[config.mk]
export PLATFORM = ihp-sg13g2
export DESIGN_NAME = seg_circle_chaser
export DESIGN_NICKNAME = d
export VERILOG_FILES = /design/src/rtl/seg_anim_pkg.sv /design/src/rtl/step_prescaler.sv /design/src/rtl/seg_circle_chaser.sv
export SDC_FILE = /design/constraint.sdc
export NUM_CORES = 1
export LEC_CHECK = 0
export ABC_CLOCK_PERIOD_IN_PS = 4000
export BUFFER_PORTS_ARGS = -buffer_cell sg13g2_buf_2
export CORE_MARGIN = 20
export CORE_UTILIZATION = 30
export CTS_CLUSTER_SIZE = 7
export DETAILED_ROUTE_END_ITERATION = 10
export SLEW_MARGIN = 20
export SYNTH_ARGS = -nofsm -noshare
export SYNTH_HDL_FRONTEND = slang
export SYNTH_HIERARCHICAL = 1
export SYNTH_SLANG_ARGS = --single-unit
[constraint.sdc]
create_clock -name clk_i -period 4 [get_ports clk_i]
set_clock_uncertainty 0.15 [all_clocks]
set_input_delay 0.8 -clock clk_i [delete_from_list [all_inputs] [get_ports clk_i]]
set_output_delay 0.8 -clock clk_i [all_outputs]
set_load 0.02 [all_outputs]
[src/rtl/seg_anim_pkg.sv]
// seg_anim_pkg: glyph constants, mode encoding and position-to-frame mapping for the circle chaser.
package seg_anim_pkg;

    localparam int MAX_DIGITS = 16;

    localparam logic [7:0] UPPER_CIRCLE = 8'b0110_0011;
    localparam logic [7:0] LOWER_CIRCLE = 8'b0101_1100;
    localparam logic [7:0] SEG_BLANK    = 8'hFF;

    typedef enum logic {
        MODE_WRAP   = 1'b0,
        MODE_BOUNCE = 1'b1
    } mode_e;

    // Active-high frame: upper half left to right, lower half right to left.
    function automatic logic [8*MAX_DIGITS-1:0] pos_to_frame(input int p, input int ndig);
        logic [8*MAX_DIGITS-1:0] upper;
        logic [8*MAX_DIGITS-1:0] lower;
        upper = {{(8*(MAX_DIGITS-1)){1'b0}}, UPPER_CIRCLE};
        lower = {{(8*(MAX_DIGITS-1)){1'b0}}, LOWER_CIRCLE};
        return (p < ndig) ? upper << (8 * p) : lower << (8 * (2 * ndig - 1 - p));
    endfunction

endpackage

[src/rtl/step_prescaler.sv]
// step_prescaler: divides clk_i down to one animation tick every (TICK_DIV >> speed_i) enabled cycles.
module step_prescaler #(
    parameter  int TICK_DIV = 12_500_000,
    localparam int CW       = $clog2(TICK_DIV)
) (
    input  logic       clk_i,
    input  logic       rst_ni,
    input  logic       en_i,
    input  logic [2:0] speed_i,
    output logic       tick_o
);

    logic [CW-1:0] cnt;
    logic [CW-1:0] limit;
    int            lim_raw;

    always_comb begin
        lim_raw = (TICK_DIV >> speed_i) - 1;
        limit   = (lim_raw < 1) ? CW'(1) : CW'(lim_raw);
    end

    // >= so a speed increase that leaves cnt beyond the new limit ticks at once
    assign tick_o = en_i && (cnt >= limit);

    always_ff @(posedge clk_i or negedge rst_ni) begin
        if (!rst_ni) begin
            cnt <= '0;
        end else if (en_i) begin
            cnt <= tick_o ? '0 : cnt + 1'b1;
        end
    end

endmodule

[src/rtl/seg_circle_chaser.sv]
// seg_circle_chaser: walks a circle glyph around a 7-seg bank in wrap or bounce mode.
// Define SEG_CHASER_TRAIL_EN to also light the previous position as a trail.
module seg_circle_chaser
    import seg_anim_pkg::*;
#(
    parameter  int NUM_DIGITS = 6,
    parameter  int TICK_DIV   = 12_500_000,
    localparam int POS_W      = $clog2(2 * NUM_DIGITS)
) (
    input  logic                    clk_i,
    input  logic                    rst_ni,
    input  logic                    en_i,
    input  logic                    dir_i,
    input  logic                    mode_i,
    input  logic [2:0]              speed_i,
    output logic [8*NUM_DIGITS-1:0] seg7_o,
    output logic [POS_W-1:0]        pos_o,
    output logic                    step_o
);

    localparam logic [POS_W-1:0] P_LAST = POS_W'(2 * NUM_DIGITS - 1);

    logic                    tick;
    logic [POS_W-1:0]        p;
    logic [POS_W-1:0]        p_nxt;
    logic                    cur_dir;
    logic                    dir_nxt;
    logic                    at_end;
    logic [8*MAX_DIGITS-1:0] frame;

    step_prescaler #(
        .TICK_DIV(TICK_DIV)
    ) u_presc (
        .clk_i  (clk_i),
        .rst_ni (rst_ni),
        .en_i   (en_i),
        .speed_i(speed_i),
        .tick_o (tick)
    );

    // Bouncing at a loop end flips direction and steps back in the same tick.
    always_comb begin
        at_end  = cur_dir ? (p == '0) : (p == P_LAST);
        dir_nxt = (mode_e'(mode_i) == MODE_BOUNCE) ? (cur_dir ^ at_end) : dir_i;
        p_nxt   = dir_nxt ? ((p == '0) ? P_LAST : p - 1'b1)
                          : ((p == P_LAST) ? '0 : p + 1'b1);
    end

`ifdef SEG_CHASER_TRAIL_EN
    logic [POS_W-1:0] p_prev;

    always_ff @(posedge clk_i or negedge rst_ni) begin
        if (!rst_ni) begin
            p_prev <= '0;
        end else if (tick) begin
            p_prev <= p;
        end
    end

    assign frame = pos_to_frame(int'(p), NUM_DIGITS) | pos_to_frame(int'(p_prev), NUM_DIGITS);
`else
    assign frame = pos_to_frame(int'(p), NUM_DIGITS);
`endif

    always_ff @(posedge clk_i or negedge rst_ni) begin
        if (!rst_ni) begin
            p       <= '0;
            cur_dir <= 1'b0;
            step_o  <= 1'b0;
            seg7_o  <= {NUM_DIGITS{SEG_BLANK}};
        end else begin
            step_o <= tick;
            seg7_o <= ~frame[8*NUM_DIGITS-1:0];
            if (tick) begin
                p       <= p_nxt;
                cur_dir <= dir_nxt;
            end
        end
    end

    assign pos_o = p;

endmodule

---- Word-level counts from Yosys, hierarchy flattened ----
Cells that the tools add are included.
storage, ports and cells
  register bits ........................... 78
cells by class
  add/sub/neg operators ................... 5
  magnitude comparators ................... 3
  equality and inequality tests ........... 1
  shifts and indexed selects .............. 3
  mux-type cells .......................... 8
  bitwise gates (word level) .............. 2
  reduce and logical (&&, ||, !) cells .... 2
operator list
  cell                   number
  $mux 24                2
  $mux 48                1
  $not 48->48            1
  $shl 7x32->48 const A  1
  $shl 7x7->48 const A   1
  $lt 32x2->1 const B    1
  $shr 24x3->32 const A  1
  $sub 32x2->32 const B  1
  $add 24x1->24 const B  1
  $ge 24x24->1           1
  $mux 4                 3
  $sub 4x4->5 const A    1
  $add 4x1->4 const B    1
  $eq 4x4->1 const B     1
  $logic_not 4->1        1
  $lt 4x3->1 const B     1
  $sub 4x1->4 const B    1
  $mux 1                 2
  $logic_and 1x1->1      1
  $xor 1x1->1            1

---- Depth between registers and ports, before layout ----
Gate-level depths: netlist of the first run.
  word-level depth ........................ 7
  depth in mapped cells ................... 16
  mapped depth without buffers ............ 12

---- Hierarchy ----
Netlist of the first run, hierarchy kept.
modules (own cells, without submodules)
  module             times used  cells each  area each (um2)  seq. area each (um2)
  step_prescaler     1           274         3741.0           1175.7
  seg_circle_chaser  1           146         2238.9           1175.7

---- Worst setup path before layout of the first run ----
No wires, ideal clock.
  path type ............................... in2reg
  start ................................... input port speed_i[2]
  end ..................................... register p[2], in the netlist pos_o[2]
  arrival time ............................ 2342 ps
  required time ........................... 3723 ps
  slack ................................... 1381 ps
  stages on the path ...................... 15
  path buffers ............................ 3
  cell sequence ........................... and2_1 -> buf_2 -> a22oi_1 -> nand3b_1 -> a21o_1 -> or4_1 -> o21ai_1 -> a21o_2 -> buf_8 -> and2_1 -> buf_2 -> nand2_1 -> nor3_1 -> a22oi_1 -> o21ai_1
between the ends
  cells in the longest elaborated chain, start to end .. 6
ends and longest elaborated chain
  what                  RTL line                 source
  start, declared       seg_circle_chaser.sv:15  input logic [2:0] speed_i,
  $shr 24x3->32 *       step_prescaler.sv:18     lim_raw = (TICK_DIV >> speed_i) - 1;
  $sub 32x2->32 *       step_prescaler.sv:18
  $lt 32x2->1           step_prescaler.sv:19     limit = (lim_raw < 1) ? CW'(1) : CW'(lim_raw);
  $mux 24 *             step_prescaler.sv:19
  $ge 24x24->1 *        step_prescaler.sv:23     assign tick_o = en_i && (cnt >= limit);
  $logic_and 1x1->1 *   step_prescaler.sv:23
  via tick              seg_circle_chaser.sv:23  logic tick;
  end signal, assigned  seg_circle_chaser.sv:75  p <= p_nxt;
  end, declared         seg_circle_chaser.sv:24  logic [POS_W-1:0] p;
Mark *: on every way through the listed nets, which the timed path passes. The rest lies on a longest branch.
A chain may end at the register's enable or synchronous reset.

---- Worst setup path in the final report of the first run ----
Ends and elaborated chain as after synthesis.

==> results of run 1 <==
[worst max-delay path, stage by stage]
cell	delay, ns
sg13g2_buf_2	0.08
sg13g2_buf_1	0.14
sg13g2_buf_1	0.17
sg13g2_and2_1	0.19
sg13g2_a22oi_1	0.10
sg13g2_nand3b_1	0.14
sg13g2_a21o_1	0.14
sg13g2_or4_1	0.16
sg13g2_o21ai_1	0.23
sg13g2_a21o_2	0.23
sg13g2_and2_1	0.16
sg13g2_buf_1	0.15
sg13g2_nand2_1	0.09
sg13g2_nor3_1	0.10
sg13g2_a22oi_1	0.09
sg13g2_o21ai_1	0.05
[metal layers]
layer | vias to the layer above | global-route usage
Metal2 | 1321 | 0.1299
Metal5 | - | 0
Metal1 | 1547 | -
Metal4 | 0 | 0.0009539
Metal3 | 83 | 0.07016
[how the worst max path moves through the flow]
stage | startpoint | to | cells after the start
2_1_floorplan | speed_i[2] | pos_o[2] | 15
3_3_place_gp | speed_i[2] | pos_o[2] | 16
3_5_place_dp | speed_i[2] | pos_o[2] | 16
4_1_cts | speed_i[2] | pos_o[2] | 16
5_1_grt | speed_i[2] | pos_o[2] | 16
6_report | speed_i[2] | pos_o[2] | 16
[sequential cells by signal, indices dropped and copies added (netlist names)]
register and flops:
u_presc/cnt 24, seg7_o 18, pos_o 4, cur_dir 1, step_o 1
[layout by cell type (no fill, tap or decap)]
cell type / netlist / final
sg13g2_buf_2: 8 / 54
sg13g2_dfrbpq_1: 48 / 48
sg13g2_buf_1: 36 / 38
sg13g2_o21ai_1: 36 / 36
sg13g2_a21oi_1: 35 / 35
sg13g2_inv_1: 34 / 34
sg13g2_nand2_1: 25 / 25
sg13g2_nor2_1: 23 / 23
sg13g2_nand2b_1: 21 / 21
sg13g2_a221oi_1: 19 / 19
sg13g2_xnor2_1: 13 / 13
sg13g2_nand3_1: 13 / 13
sg13g2_nor3_1: 12 / 12
sg13g2_a22oi_1: 11 / 11
sg13g2_xor2_1: 10 / 10
sg13g2_or2_1: 9 / 9
sg13g2_nor2b_1: 9 / 9
sg13g2_and2_1: 9 / 9
sg13g2_buf_8: 6 / 9
sg13g2_a21o_1: 8 / 8
sg13g2_tiehi: 1 / 6
sg13g2_nor4_1: 5 / 5
sg13g2_nand3b_1: 3 / 3
sg13g2_and3_1: 3 / 3
sg13g2_mux2_1: 3 / 3
sg13g2_inv_2: 3 / 3
sg13g2_nor3_2: 2 / 2
sg13g2_a21o_2: 2 / 2
sg13g2_or3_1: 2 / 2
sg13g2_nand4_1: 2 / 2
sg13g2_and4_1: 2 / 2
sg13g2_a21oi_2: 1 / 1
sg13g2_nor2b_2: 1 / 1
sg13g2_or4_1: 1 / 1
[cell type report]
type,instances,area [um2],area share
Clock buffer,9,212.3,0.03301
Multi-Input combinational cell,280,2850,0.4433
Sequential cell,48,2351,0.3657
Inverter,37,206.8,0.03217
Timing Repair Buffer,92,765.7,0.1191
Tie cell,6,43.55,0.006772
[logic make-up (layout without fill, tap and decap cells)]
family                    after synthesis  count (layout)  synth area share
DFF                                    48              48            0.3932
other                                   1               6          0.001214
AOI/OAI and AO/OA                     112             112            0.1981
muxes                                   3               3          0.009103
xor gates and xnor gates               23              23           0.05583
and+or+nand+nor                       142             142            0.2136
buffers and inverters                  91             138            0.1290
[metrics by stage]
stage / area (um2) / utilization / setup slack, ns
6_report: 6430 / 0.3360 / 0.8885
5_1_grt: 6430 / 0.3360 / 0.7001
4_1_cts: 6430 / 0.3360 / 0.9343
3_5_place_dp: 6218 / 0.3249 / 0.7433
3_3_place_gp: 6218 / 0.3249 / 0.8579
2_1_floorplan: 6017 / - / 1.381
[power by group through the flow]
stage          registers [mW]  clock network, mW  logic (mW)
6_report                0.876              0.281       0.547
5_1_grt                 0.887              0.303       0.598
4_1_cts                 0.877              0.287       0.548
3_5_place_dp            0.883                  0       0.545
3_3_place_gp            0.884                  0       0.540
2_1_floorplan           0.871                  0       0.420
==> summary by stage, run 1 <==
Status
The flow ran to the end, and the final reports show no timing, DRC or antenna violations.

Synthesis
The average size of a mapped cell is 14.24 um2. The library cell with the highest instance count after synthesis is sg13g2_dfrbpq_1. The synthesized design spends more area on one cell type than any other, namely sg13g2_dfrbpq_1.

The total number of yosys warnings is 4. The share of the Yosys chip area taken by registers is 0.3932. The commonest cells after synthesis are sg13g2_dfrbpq_1, sg13g2_buf_1, sg13g2_o21ai_1. The distinct cell type count after synthesis is 36.

The synthesized design contains 48 register bits. Synthesis handed over a netlist of 420 instances. The synthesized area is roughly 6000 um2. Sorting the synthesized cells by area gives the leading types as sg13g2_dfrbpq_1, sg13g2_o21ai_1, sg13g2_a21oi_1.

The commonest register cell after synthesis is sg13g2_dfrbpq_1. The proportion of netlist area held by the largest area contributor is 0.3932.

Layout
In the final layout, the share of cells above drive strength 1 is 0.1525. The post-synthesis to final-layout area growth is 7.524%. The final layout contains 482 nets. 0 antenna diodes ended up in the layout.

The final non-filler cell total is 472. The fill cell instance count of the final layout is about 1300.

Clocking
The quantity of hold-fixing buffers added after cts is 0. The library cell used as clock root buffer is sg13g2_buf_8. The number of buffers added for setup after CTS is 0. The number of buffers on the longest clock path is 2. The later-pin clock latency in the skew report is 0.17 ns.

The count of clock tree sinks is 48. The H-tree was split into 3 levels. TritonCTS built the clock tree.

The clock input transition at the sequential cells of the worst setup and hold paths is 0.03 ns. The TritonCTS buffer count is 9. The number of resized instances in the post-cts repair step is 0.

Floorplanning
The core region is 19140 um2. The tapcell count is 0. After floorplanning, the core was divided into 36 placement rows. The x dimension of the die is 181.2 um.

During I/O placement, the number of pins put on the boundary was 61. From bottom edge to top edge, the die measures 181.2 um. The floorplan step defined a die boundary enclosing 32830 um2. For this configuration, the core starts out at a cell density of 0.3125.

Drt
The number of detailed-routing iterations run before antenna repair is 4. The initial DRC count is 159. For this block, the routed nets add up to 11.63 mm of wire. Signal routing reaches up to Metal4. The via count is 2951.

In the detailed route, the total length drawn on Metal4 is 356 um. Once detail routing completed, the nets flagged for antenna violations numbered 0. Using the TritonRoute via totals, the vias-per-cell ratio works out to 6.252. For this run, design rule violations remaining after detail routing come to 0. After detailed routing, the wire length on Metal2 is 6.498 mm. After detailed routing, the Metal3 layer carries 4.772 mm of wire. The average detailed-routed wire length per instance is between 20 and 25 um.

Worst setup path
The reg-to-reg startpoint is u_presc/cnt[18]. The worst-case register-to-register setup slack is 1.68 ns. The type of origin of the critical path is an input pin. The largest fanout on the critical path is 8. The type of the setup path with the least slack is input pin to flop. The endpoint arrival time on the critical path is 3.01 ns. The worst setup path is captured at a flop. The worst path required time is 3.90 ns. The number of cells on the worst reg-to-reg path is 14. The critical register-to-register path endpoint is pos_o[2].

GRT
The overflow left after global routing is 0. The initial antenna violation count came to 0. Across every metal layer, demand over resource in global routing totals 0.04847. The via count of the first global-routing pass was 2875. The pin count of the biggest net entering global routing is 9. The first global-routing pass estimated 18.57 mm of wire.

Timing
The number of failing hold endpoints at the final stage is 0. The number of max-fanout violations in the final report came to 0. Setup repair after global routing left no endpoint under its margin. In the finished design, the share of the clock period the worst path needs comes to 0.7779. Subtracting the final worst setup slack from the clock period gives roughly 3.1 ns.

For the final routed database, the setup TNS stands at 0 ns. The maximum clock frequency is 321.4 MHz. The worst hold margin is 0.1829 ns. The final setup violation count is 0. In this run the tightest slew margin relative to its limit is 0.8732. The number of max-slew violations in the final report was 0.

The transition time at the pin with the least slew margin is 0.3180 ns.

Power
The share of total power in sequential cells is 0.514. The combinational share of power is 0.321. The net switching power of the design is 0.5162 mW. Power comes to around 1.7 mW. Power spread over the standard cell area amounts to between 200 and 300 nW/um2. The portion of total power attributed to the clock network is 0.165. Of the total power, the share spent switching nets is 0.3029.

The maximum VDD drop is 4.304 mV. Summed over all cells, the static leakage comes to 815.1 nW. The internal portion of the total power is 1.187 mW.

Min path
The instance count along the most critical hold path is 2. The path with the worst hold slack has its endpoint at cur_dir. The worst min-delay path category is flop to flop. The worst hold path begins at cur_dir.

Place
Detailed placement finished with a half-perimeter wire length of roughly 9.4 mm. The congestion estimate from routability-driven global placement came to 0.5339. Buffers placed on the I/O ports in this run total 54. The number of placed instances with taps included is 463.

Job
The number of maximum-capacitance violations is 0.
No activity file was read; power rests on OpenSTA's default activity.
==> run 2, diff against run 1 <==
ABC_CLOCK_PERIOD_IN_PS = 3200   (was 4000)
clock period = 3.2 ns   (was 4 ns; I/O delays follow)
==> run 2 against run 1 <==
Critical path depth down 1; routed wire length up 2.7%; final cell count unchanged; largest power group unchanged; largest cell class unchanged; critical path type unchanged; sequential power up 24%; via count up 1.2%; register-to-register slack worse by 0.77 ns; worst setup slack worse by 0.46 ns; clock power up 25%; flip-flop and latch count unchanged.
==> summary by stage, run 2 (synthesis results as in run 1) <==
Status
Run status: finished, final reports clean (unchanged).

Power
The total power consumption of the routed design is 2.133 mW (was 1.704 mW). The maximum VDD drop was 5.532 mV (was 4.304 mV). The leakage power summed over all cells is 817.6 nW (was 815.1 nW). The total power density per cell area was 331.5 nW/um2 (was 265.0 nW/um2).

GRT
The initial antenna violation count is 0 (unchanged). The via count of the first global-routing pass is 2837 (was 2875). The overflow left after global routing is 0 (unchanged). The pin count of the biggest net entering global routing is 9 (unchanged). The first-pass GRT wire length came to 18.55 mm (was 18.57 mm). The total track usage is 0.04853 (was 0.04847).

Clocking
The number of resized instances in the post-cts repair step was 0 (unchanged). The H-tree depth reported by CTS is 3 (unchanged). The count of clock tree sinks came to 48 (unchanged). The clock input transition at the sequential cells of the worst setup and hold paths is 0.03 ns (about the same). The number of buffers added for setup after CTS came to 0 (unchanged). The later-pin clock latency in the skew report is 0.18 ns (was 0.17 ns).

The number of buffers on the longest clock path is 2 (unchanged). The library cell used as clock root buffer is sg13g2_buf_8 (unchanged). The quantity of hold-fixing buffers added after cts is 0 (unchanged). The clock tree from TritonCTS is built (unchanged). The TritonCTS buffer count is 9 (unchanged).

Worst setup path
The type of origin of the critical path is an input pin (unchanged). The worst path required time came to 3.10 ns (was 3.90 ns). The largest fanout on the critical path is 8 (unchanged). The endpoint arrival time on the critical path is 2.67 ns (was 3.01 ns). The type of the setup path with the least slack is input pin to flop (unchanged). The critical path capture point type is a flop (unchanged).

Drt
The remaining number of nets flagged by the antenna check after routing is 0 (unchanged). The via count is 2987 (was 2951). The routed length on Metal4 is 470 um (was 356 um). The detailed-route vias per instance is 6.328 (was 6.252). The remaining design rule violation count is 0 (unchanged).

The wire length on Metal3 is 4.859 mm (was 4.772 mm). The number of detailed-routing iterations run before antenna repair is 4 (unchanged). The average detailed-routed wire length per instance was 25.29 um (was 24.63 um). The total wirelength of the detailed-routed design came to 11.94 mm (was 11.63 mm).

The sum of routed wire segments on Metal2 is 6.610 mm (was 6.498 mm). The initial DRC count is 161 (was 159).

Place
The number of input and output port buffers inserted is 54 (unchanged). The final weighted congestion in routability-driven placement is 0.5340 (was 0.5339). The detailed placer's ending HPWL was 9.504 mm (was 9.360 mm).

Timing
The number of max-fanout violations in the final report is 0 (unchanged). The transition time at the pin with the least slew margin is 0.2507 ns (was 0.3180 ns). The post-route setup TNS is 0 ns (unchanged). RSZ-0062 raised after global routing: no (unchanged). The worst slew slack as a fraction of its limit is 0.9000 (was 0.8732). The maximum clock frequency is roughly 360 MHz. Of the available clock period, the critical path in the final layout requires 0.8650. The final setup violation count is 0 (unchanged).

The number of max-slew violations in the final report came to 0 (unchanged). The post-route minimum period is 2.768 ns. The number of failing hold endpoints at the final stage is 0 (unchanged). The worst hold margin is 0.1693 ns (was 0.1829 ns).

Floorplanning
The x dimension of the die came to 181.2 um (unchanged). The y dimension of the die is 181.2 um (unchanged). The die area is 32830 um2 (unchanged).

The tapcell count is 0 (unchanged). The standard cell core area came to 19140 um2 (unchanged). The row count is 36 (unchanged). The number of I/O pins came to 61 (unchanged). The starting density of the core is 0.3125 (unchanged).

Job
The number of maximum-capacitance violations came to 0 (unchanged).

Layout
The number of antenna diodes came to 0 (unchanged). Most frequent cells in the layout: sg13g2_buf_2, sg13g2_dfrbpq_1, sg13g2_o21ai_1, sg13g2_buf_1, sg13g2_a21oi_1 (was sg13g2_buf_2, sg13g2_dfrbpq_1, sg13g2_buf_1, sg13g2_o21ai_1, sg13g2_a21oi_1). The post-route core utilization is 0.3362 (was 0.3360). The most common cell after layout, fill and taps aside is sg13g2_buf_2 (unchanged).

The post-synthesis to final-layout area growth is 7.585% (was 7.524%). The post-layout net count is 482 (unchanged). The share of layout cells above drive strength 1 is 0.1568 (was 0.1525). The largest register by flop count is u_presc/cnt (unchanged). The number of flip-flops in the largest register was 24 (unchanged). The fill cell instance count of the final layout is 1271 (was 1277).

Min path
The worst min-delay path category is flop to flop (unchanged).
-- run 2: cell count changes in the layout (fill, tap and decap cells not counted) --
cell          previous run  this run
sg13g2_buf_2            54        56
sg13g2_buf_1            38        36
-- run 2: routing by layer --
| metal | vias to the layer above | track usage | part of all wire |
|---|---|---|---|
| Metal1 | 1546 | - | - |
| Metal2 | 1346 | 0.1341 | 0.55 |
| Metal3 | 95 | 0.06787 | 0.41 |
| Metal4 | 0 | 0 | 0.039 |
| Metal5 | - | 0 | 0 |
-- run 2: critical path: stages --
cell and delay, ns:
sg13g2_buf_2 0.09, sg13g2_buf_2 0.12, sg13g2_and2_1 0.17, sg13g2_a22oi_1 0.10, sg13g2_nand3b_1 0.15, sg13g2_a21o_1 0.14, sg13g2_or4_1 0.16, sg13g2_o21ai_1 0.22
sg13g2_a21o_2 0.23, sg13g2_and2_1 0.16, sg13g2_buf_1 0.15, sg13g2_nand2_1 0.09, sg13g2_nor3_1 0.12, sg13g2_a22oi_1 0.09, sg13g2_o21ai_1 0.05
-- run 2: final timing paths --
path | cells after the start | to | start | slack [ns]
setup / recovery | 15 | pos_o[2] | speed_i[2] | 0.43
hold / removal | 2 | seg7_o[28] | pos_o[3] | 0.17
setup reg to reg | 13 | pos_o[2] | u_presc/cnt[11] | 0.91
hold reg to reg | 2 | seg7_o[28] | pos_o[3] | 0.17
max in group asynchronous | 3 | seg7_o[28] | rst_ni | 1.78
min in group asynchronous | 1 | u_presc/cnt[18] | rst_ni | 0.58
-- run 2: power breakdown --
part	internal [mW]	switching (mW)
clock network	0.206	0.144
registers	1.01	0.0783
logic	0.264	0.426
-- run 2: through the flow --
step	std cells	instance area (um2)	worst slack, ns
4_1_cts	472	6434	0.4770
3_3_place_gp	463	6222	0.3806
6_report	472	6434	0.4319
3_5_place_dp	463	6222	0.3020
5_1_grt	472	6434	0.3412
2_1_floorplan	425	6017	0.7409
-- run 2: cell type report --
class | count | area (um2) | share of cell area
multi-input combinational | 280 | 2850 | 0.4430
tie | 6 | 43.55 | 0.006768
timing repair buffer | 92 | 769.3 | 0.1196
clock buffer | 9 | 212.3 | 0.03299
inverter | 37 | 206.8 | 0.03215
sequential | 48 | 2351 | 0.3655
==> run 3, diff against run 2 <==
ABC_AREA = 1   (was not set)
ABC_CLOCK_PERIOD_IN_PS = 2500   (was 3200)
clock period = 2.5 ns   (was 3.2 ns; I/O delays follow)
==> run 3 against run 2 <==
Worst setup slack lost 0.19 ns; die area shrank 6.7%; critical path depth grew 3; synthesized area shrank 8.6%; count of clock-buffer cells in the layout is the same; worst hold slack gained 0.0010 ns; clock power shrank 17%; critical endpoint unchanged; largest cell class unchanged.
==> summary by stage, run 3 <==
Place
The final weighted congestion in routability-driven placement is 0.5715 (was 0.5340). The detailed placer's ending HPWL is 8.298 mm (was 9.504 mm). The number of input and output port buffers inserted is 54 (unchanged).

Floorplanning
The standard cell core area is 17780 um2 (was 19140 um2). The x dimension of the die is 175.0 um (was 181.2 um). The die area is 30620 um2 (was 32830 um2).

The y dimension of the die is 175.0 um (was 181.2 um). The tapcell count came to 0 (unchanged). The row count came to 35 (was 36). The starting density of the core is 0.3074 (was 0.3125). The number of I/O pins is 61 (unchanged).

Clocking
The later-pin clock latency in the skew report came to 0.23 ns (was 0.18 ns). The clock tree from TritonCTS was built (unchanged). The number of buffers on the longest clock path came to 2 (unchanged). The H-tree depth reported by CTS was 3 (unchanged).

The TritonCTS buffer count was 9 (unchanged). The number of resized instances in the post-cts repair step is 0 (unchanged). The number of buffers added for setup after CTS is 0 (unchanged). The clock input transition at the sequential cells of the worst setup and hold paths is 0.05 ns (was 0.03 ns).

The library cell used as clock root buffer is sg13g2_buf_4 (was sg13g2_buf_8). The quantity of hold-fixing buffers added after cts was 0 (unchanged). The count of clock tree sinks is 48 (unchanged).

Synthesis
The synthesis-stage register bit count is 48 (unchanged). The synthesized area is 5467 um2 (was 5980 um2). The synthesized instance count is 399 (was 420). The average size of a mapped cell is 13.70 um2 (was 14.24 um2). The proportion of netlist area held by the largest area contributor is 0.4301 (was 0.3932). The commonest register cell after synthesis was sg13g2_dfrbpq_1 (unchanged).

The distinct cell type count after synthesis is 30 (was 36). The cell type contributing the most total cell area after synthesis was sg13g2_dfrbpq_1 (unchanged). The total number of yosys warnings came to 4 (unchanged). The sequential cell area fraction in the yosys report is 0.4301 (was 0.3932). Most frequent cells after synthesis: sg13g2_inv_1, sg13g2_nand2_1, sg13g2_dfrbpq_1 (was sg13g2_dfrbpq_1, sg13g2_buf_1, sg13g2_o21ai_1).

The library cell with the highest instance count after synthesis was sg13g2_inv_1 (was sg13g2_dfrbpq_1). Cell types with the largest area share after synthesis: sg13g2_dfrbpq_1, sg13g2_nand2_1, sg13g2_inv_1 (was sg13g2_dfrbpq_1, sg13g2_o21ai_1, sg13g2_a21oi_1).

Power
The total power density per cell area is 426.1 nW/um2 (was 331.5 nW/um2). The maximum VDD drop came to 4.891 mV (was 5.532 mV). The leakage power summed over all cells is 758.5 nW (was 817.6 nW).

Layout
The post-synthesis to final-layout area growth is 9.027% (was 7.585%). The most common cell after layout, fill and taps aside is sg13g2_inv_1 (was sg13g2_buf_2). The largest register by flop count is u_presc/cnt (unchanged). The number of antenna diodes came to 0 (unchanged). Most frequent cells in the layout: sg13g2_inv_1, sg13g2_buf_2, sg13g2_nand2_1, sg13g2_dfrbpq_1, sg13g2_nor2_1 (was sg13g2_buf_2, sg13g2_dfrbpq_1, sg13g2_o21ai_1, sg13g2_buf_1, sg13g2_a21oi_1).

The share of layout cells above drive strength 1 is 0.2683 (was 0.1568). The post-layout net count is 461 (was 482). The number of flip-flops in the largest register is 24 (unchanged).

GRT
The pin count of the biggest net entering global routing is 9 (unchanged). The total track usage is 0.04555 (was 0.04853). The initial antenna violation count is 0 (unchanged). The via count of the first global-routing pass came to 2706 (was 2837). The first-pass GRT wire length is 16.29 mm (was 18.55 mm).

The overflow left after global routing was 0 (unchanged).

Worst setup path
The type of origin of the critical path is an input pin (unchanged). The worst path required time is 2.47 ns (was 3.10 ns). The critical-path cell with the highest stage delay is sg13g2_xnor2_1 (was sg13g2_a21o_2). The highest cell delay on the worst timing path was 0.30 ns (was 0.23 ns). The critical path capture point type is a flop (unchanged). The endpoint arrival time on the critical path was 2.23 ns (was 2.67 ns).

The cell with the most instances on the worst path is sg13g2_nand2_2. The type of the setup path with the least slack is input pin to flop (unchanged). Sequence of cells on the critical path: buf_2, xnor2_1, nand2_2, nand2_1, nand4_1, nor3_2, and2_1, nand2_2, nand2_2, nand2_2, nand2_2, nand2_2, a21oi_1, nand3_1, nand2_2, nand2_1, nand2_1, nand2_1 (was buf_2, buf_2, and2_1, a22oi_1, nand3b_1, a21o_1, or4_1, o21ai_1, a21o_2, and2_1, buf_1, nand2_1, nor3_1, a22oi_1, o21ai_1).

The largest fanout on the critical path came to 8 (unchanged). The worst-case register-to-register setup slack is 0.59 ns (was 0.91 ns).

Drt
The detailed-route vias per instance was 5.630 (was 6.328). The number of detailed-routing iterations run before antenna repair is 4 (unchanged). The via count came to 2539 (was 2987). The remaining design rule violation count was 0 (unchanged). The total wirelength of the detailed-routed design is 9.988 mm (was 11.94 mm). The initial DRC count came to 152 (was 161). The remaining number of nets flagged by the antenna check after routing is 0 (unchanged). The average detailed-routed wire length per instance is 22.15 um (was 25.29 um).

Timing
The worst slew slack as a fraction of its limit came to 0.8633 (was 0.9000). The number of max-slew violations in the final report is 0 (unchanged). The number of failing hold endpoints at the final stage is 0 (unchanged). Dividing the final minimum period by the clock period gives 0.9049. The number of max-fanout violations in the final report is 0 (unchanged).

The transition time at the pin with the least slew margin is 0.3427 ns (was 0.2507 ns). The worst hold margin was 0.1703 ns (was 0.1693 ns). Timing would allow up to 442.0 MHz. The post-route setup TNS is 0 ns (unchanged). The final setup violation count is 0 (unchanged). The post-route minimum period is 2.262 ns.

RSZ-0062 raised after global routing: no (unchanged).

Min path
The worst min-delay path category is flop to flop (unchanged).

Status
Run status: finished, final reports clean (unchanged).

Job
The number of maximum-capacitance violations is 0 (unchanged).
[run 3: layer usage]
layer,vias up,track usage,wire length (um)
Metal1,1376,-,-
Metal2,1133,0.1027,4919
Metal3,30,0.08158,4980
Metal4,0,0,88
Metal5,-,0,0
[run 3: report_power, final]
part	total (mW)	switching (mW)	internal, mW
combinational	0.830	0.533	0.297
sequential	1.42	0.103	1.31
clock	0.292	0.159	0.132
total	2.54	0.795	1.74
[run 3: kinds of logic (layout without fill, tap and decap cells)]
kind of cell,after synthesis,in the layout,synth area share
AO/OA/AOI/OAI,58,58,0.1198
flip-flops,48,48,0.4301
buffers and inverters,104,151,0.1274
AND/OR/NAND/NOR,172,172,0.2788
XOR/XNOR,16,16,0.04248
other,1,6,0.001328
[run 3: final timing paths]
kind | from | cells after the start | endpoint
max in group asynchronous | rst_ni | 3 | u_presc/cnt[23]
setup reg to reg | u_presc/cnt[3] | 12 | u_presc/cnt[20]
setup / recovery | speed_i[1] | 18 | pos_o[2]
hold / removal | u_presc/cnt[23] | 2 | u_presc/cnt[23]
hold reg to reg | u_presc/cnt[23] | 2 | u_presc/cnt[23]
min in group asynchronous | rst_ni | 1 | u_presc/cnt[15]
[run 3: layout make-up]
class	instances	area (um2)
fillers	1189	11820
multi-input cells	246	2411
flip-flops and latches	48	2351
repair buffers	76	660.4
inverters	66	362.9
clock buffers	9	130.6
tie cells	6	43.55
[run 3: per-stage QoR]
step,total power [mW],cell area [um2],instances,setup slack [ns],util
after detailed placement,2.266,5830,442,-0.004331,0.3279
after CTS,2.562,5960,451,0.2465,0.3352
after global placement,2.256,5830,442,0.09357,0.3279
after global routing,2.684,5960,451,0.01944,0.3352
after floorplan,2.016,5503,404,0.2655,-
final,2.540,5960,451,0.2377,0.3352
[run 3: critical path: cells and delay by family]
kind / cells / cell delay (ns)
XOR/XNOR: 1 / 0.30
AO/OA/AOI/OAI: 1 / 0.16
buffers and inverters: 1 / 0.10
AND/OR/NAND/NOR: 15 / 1.15
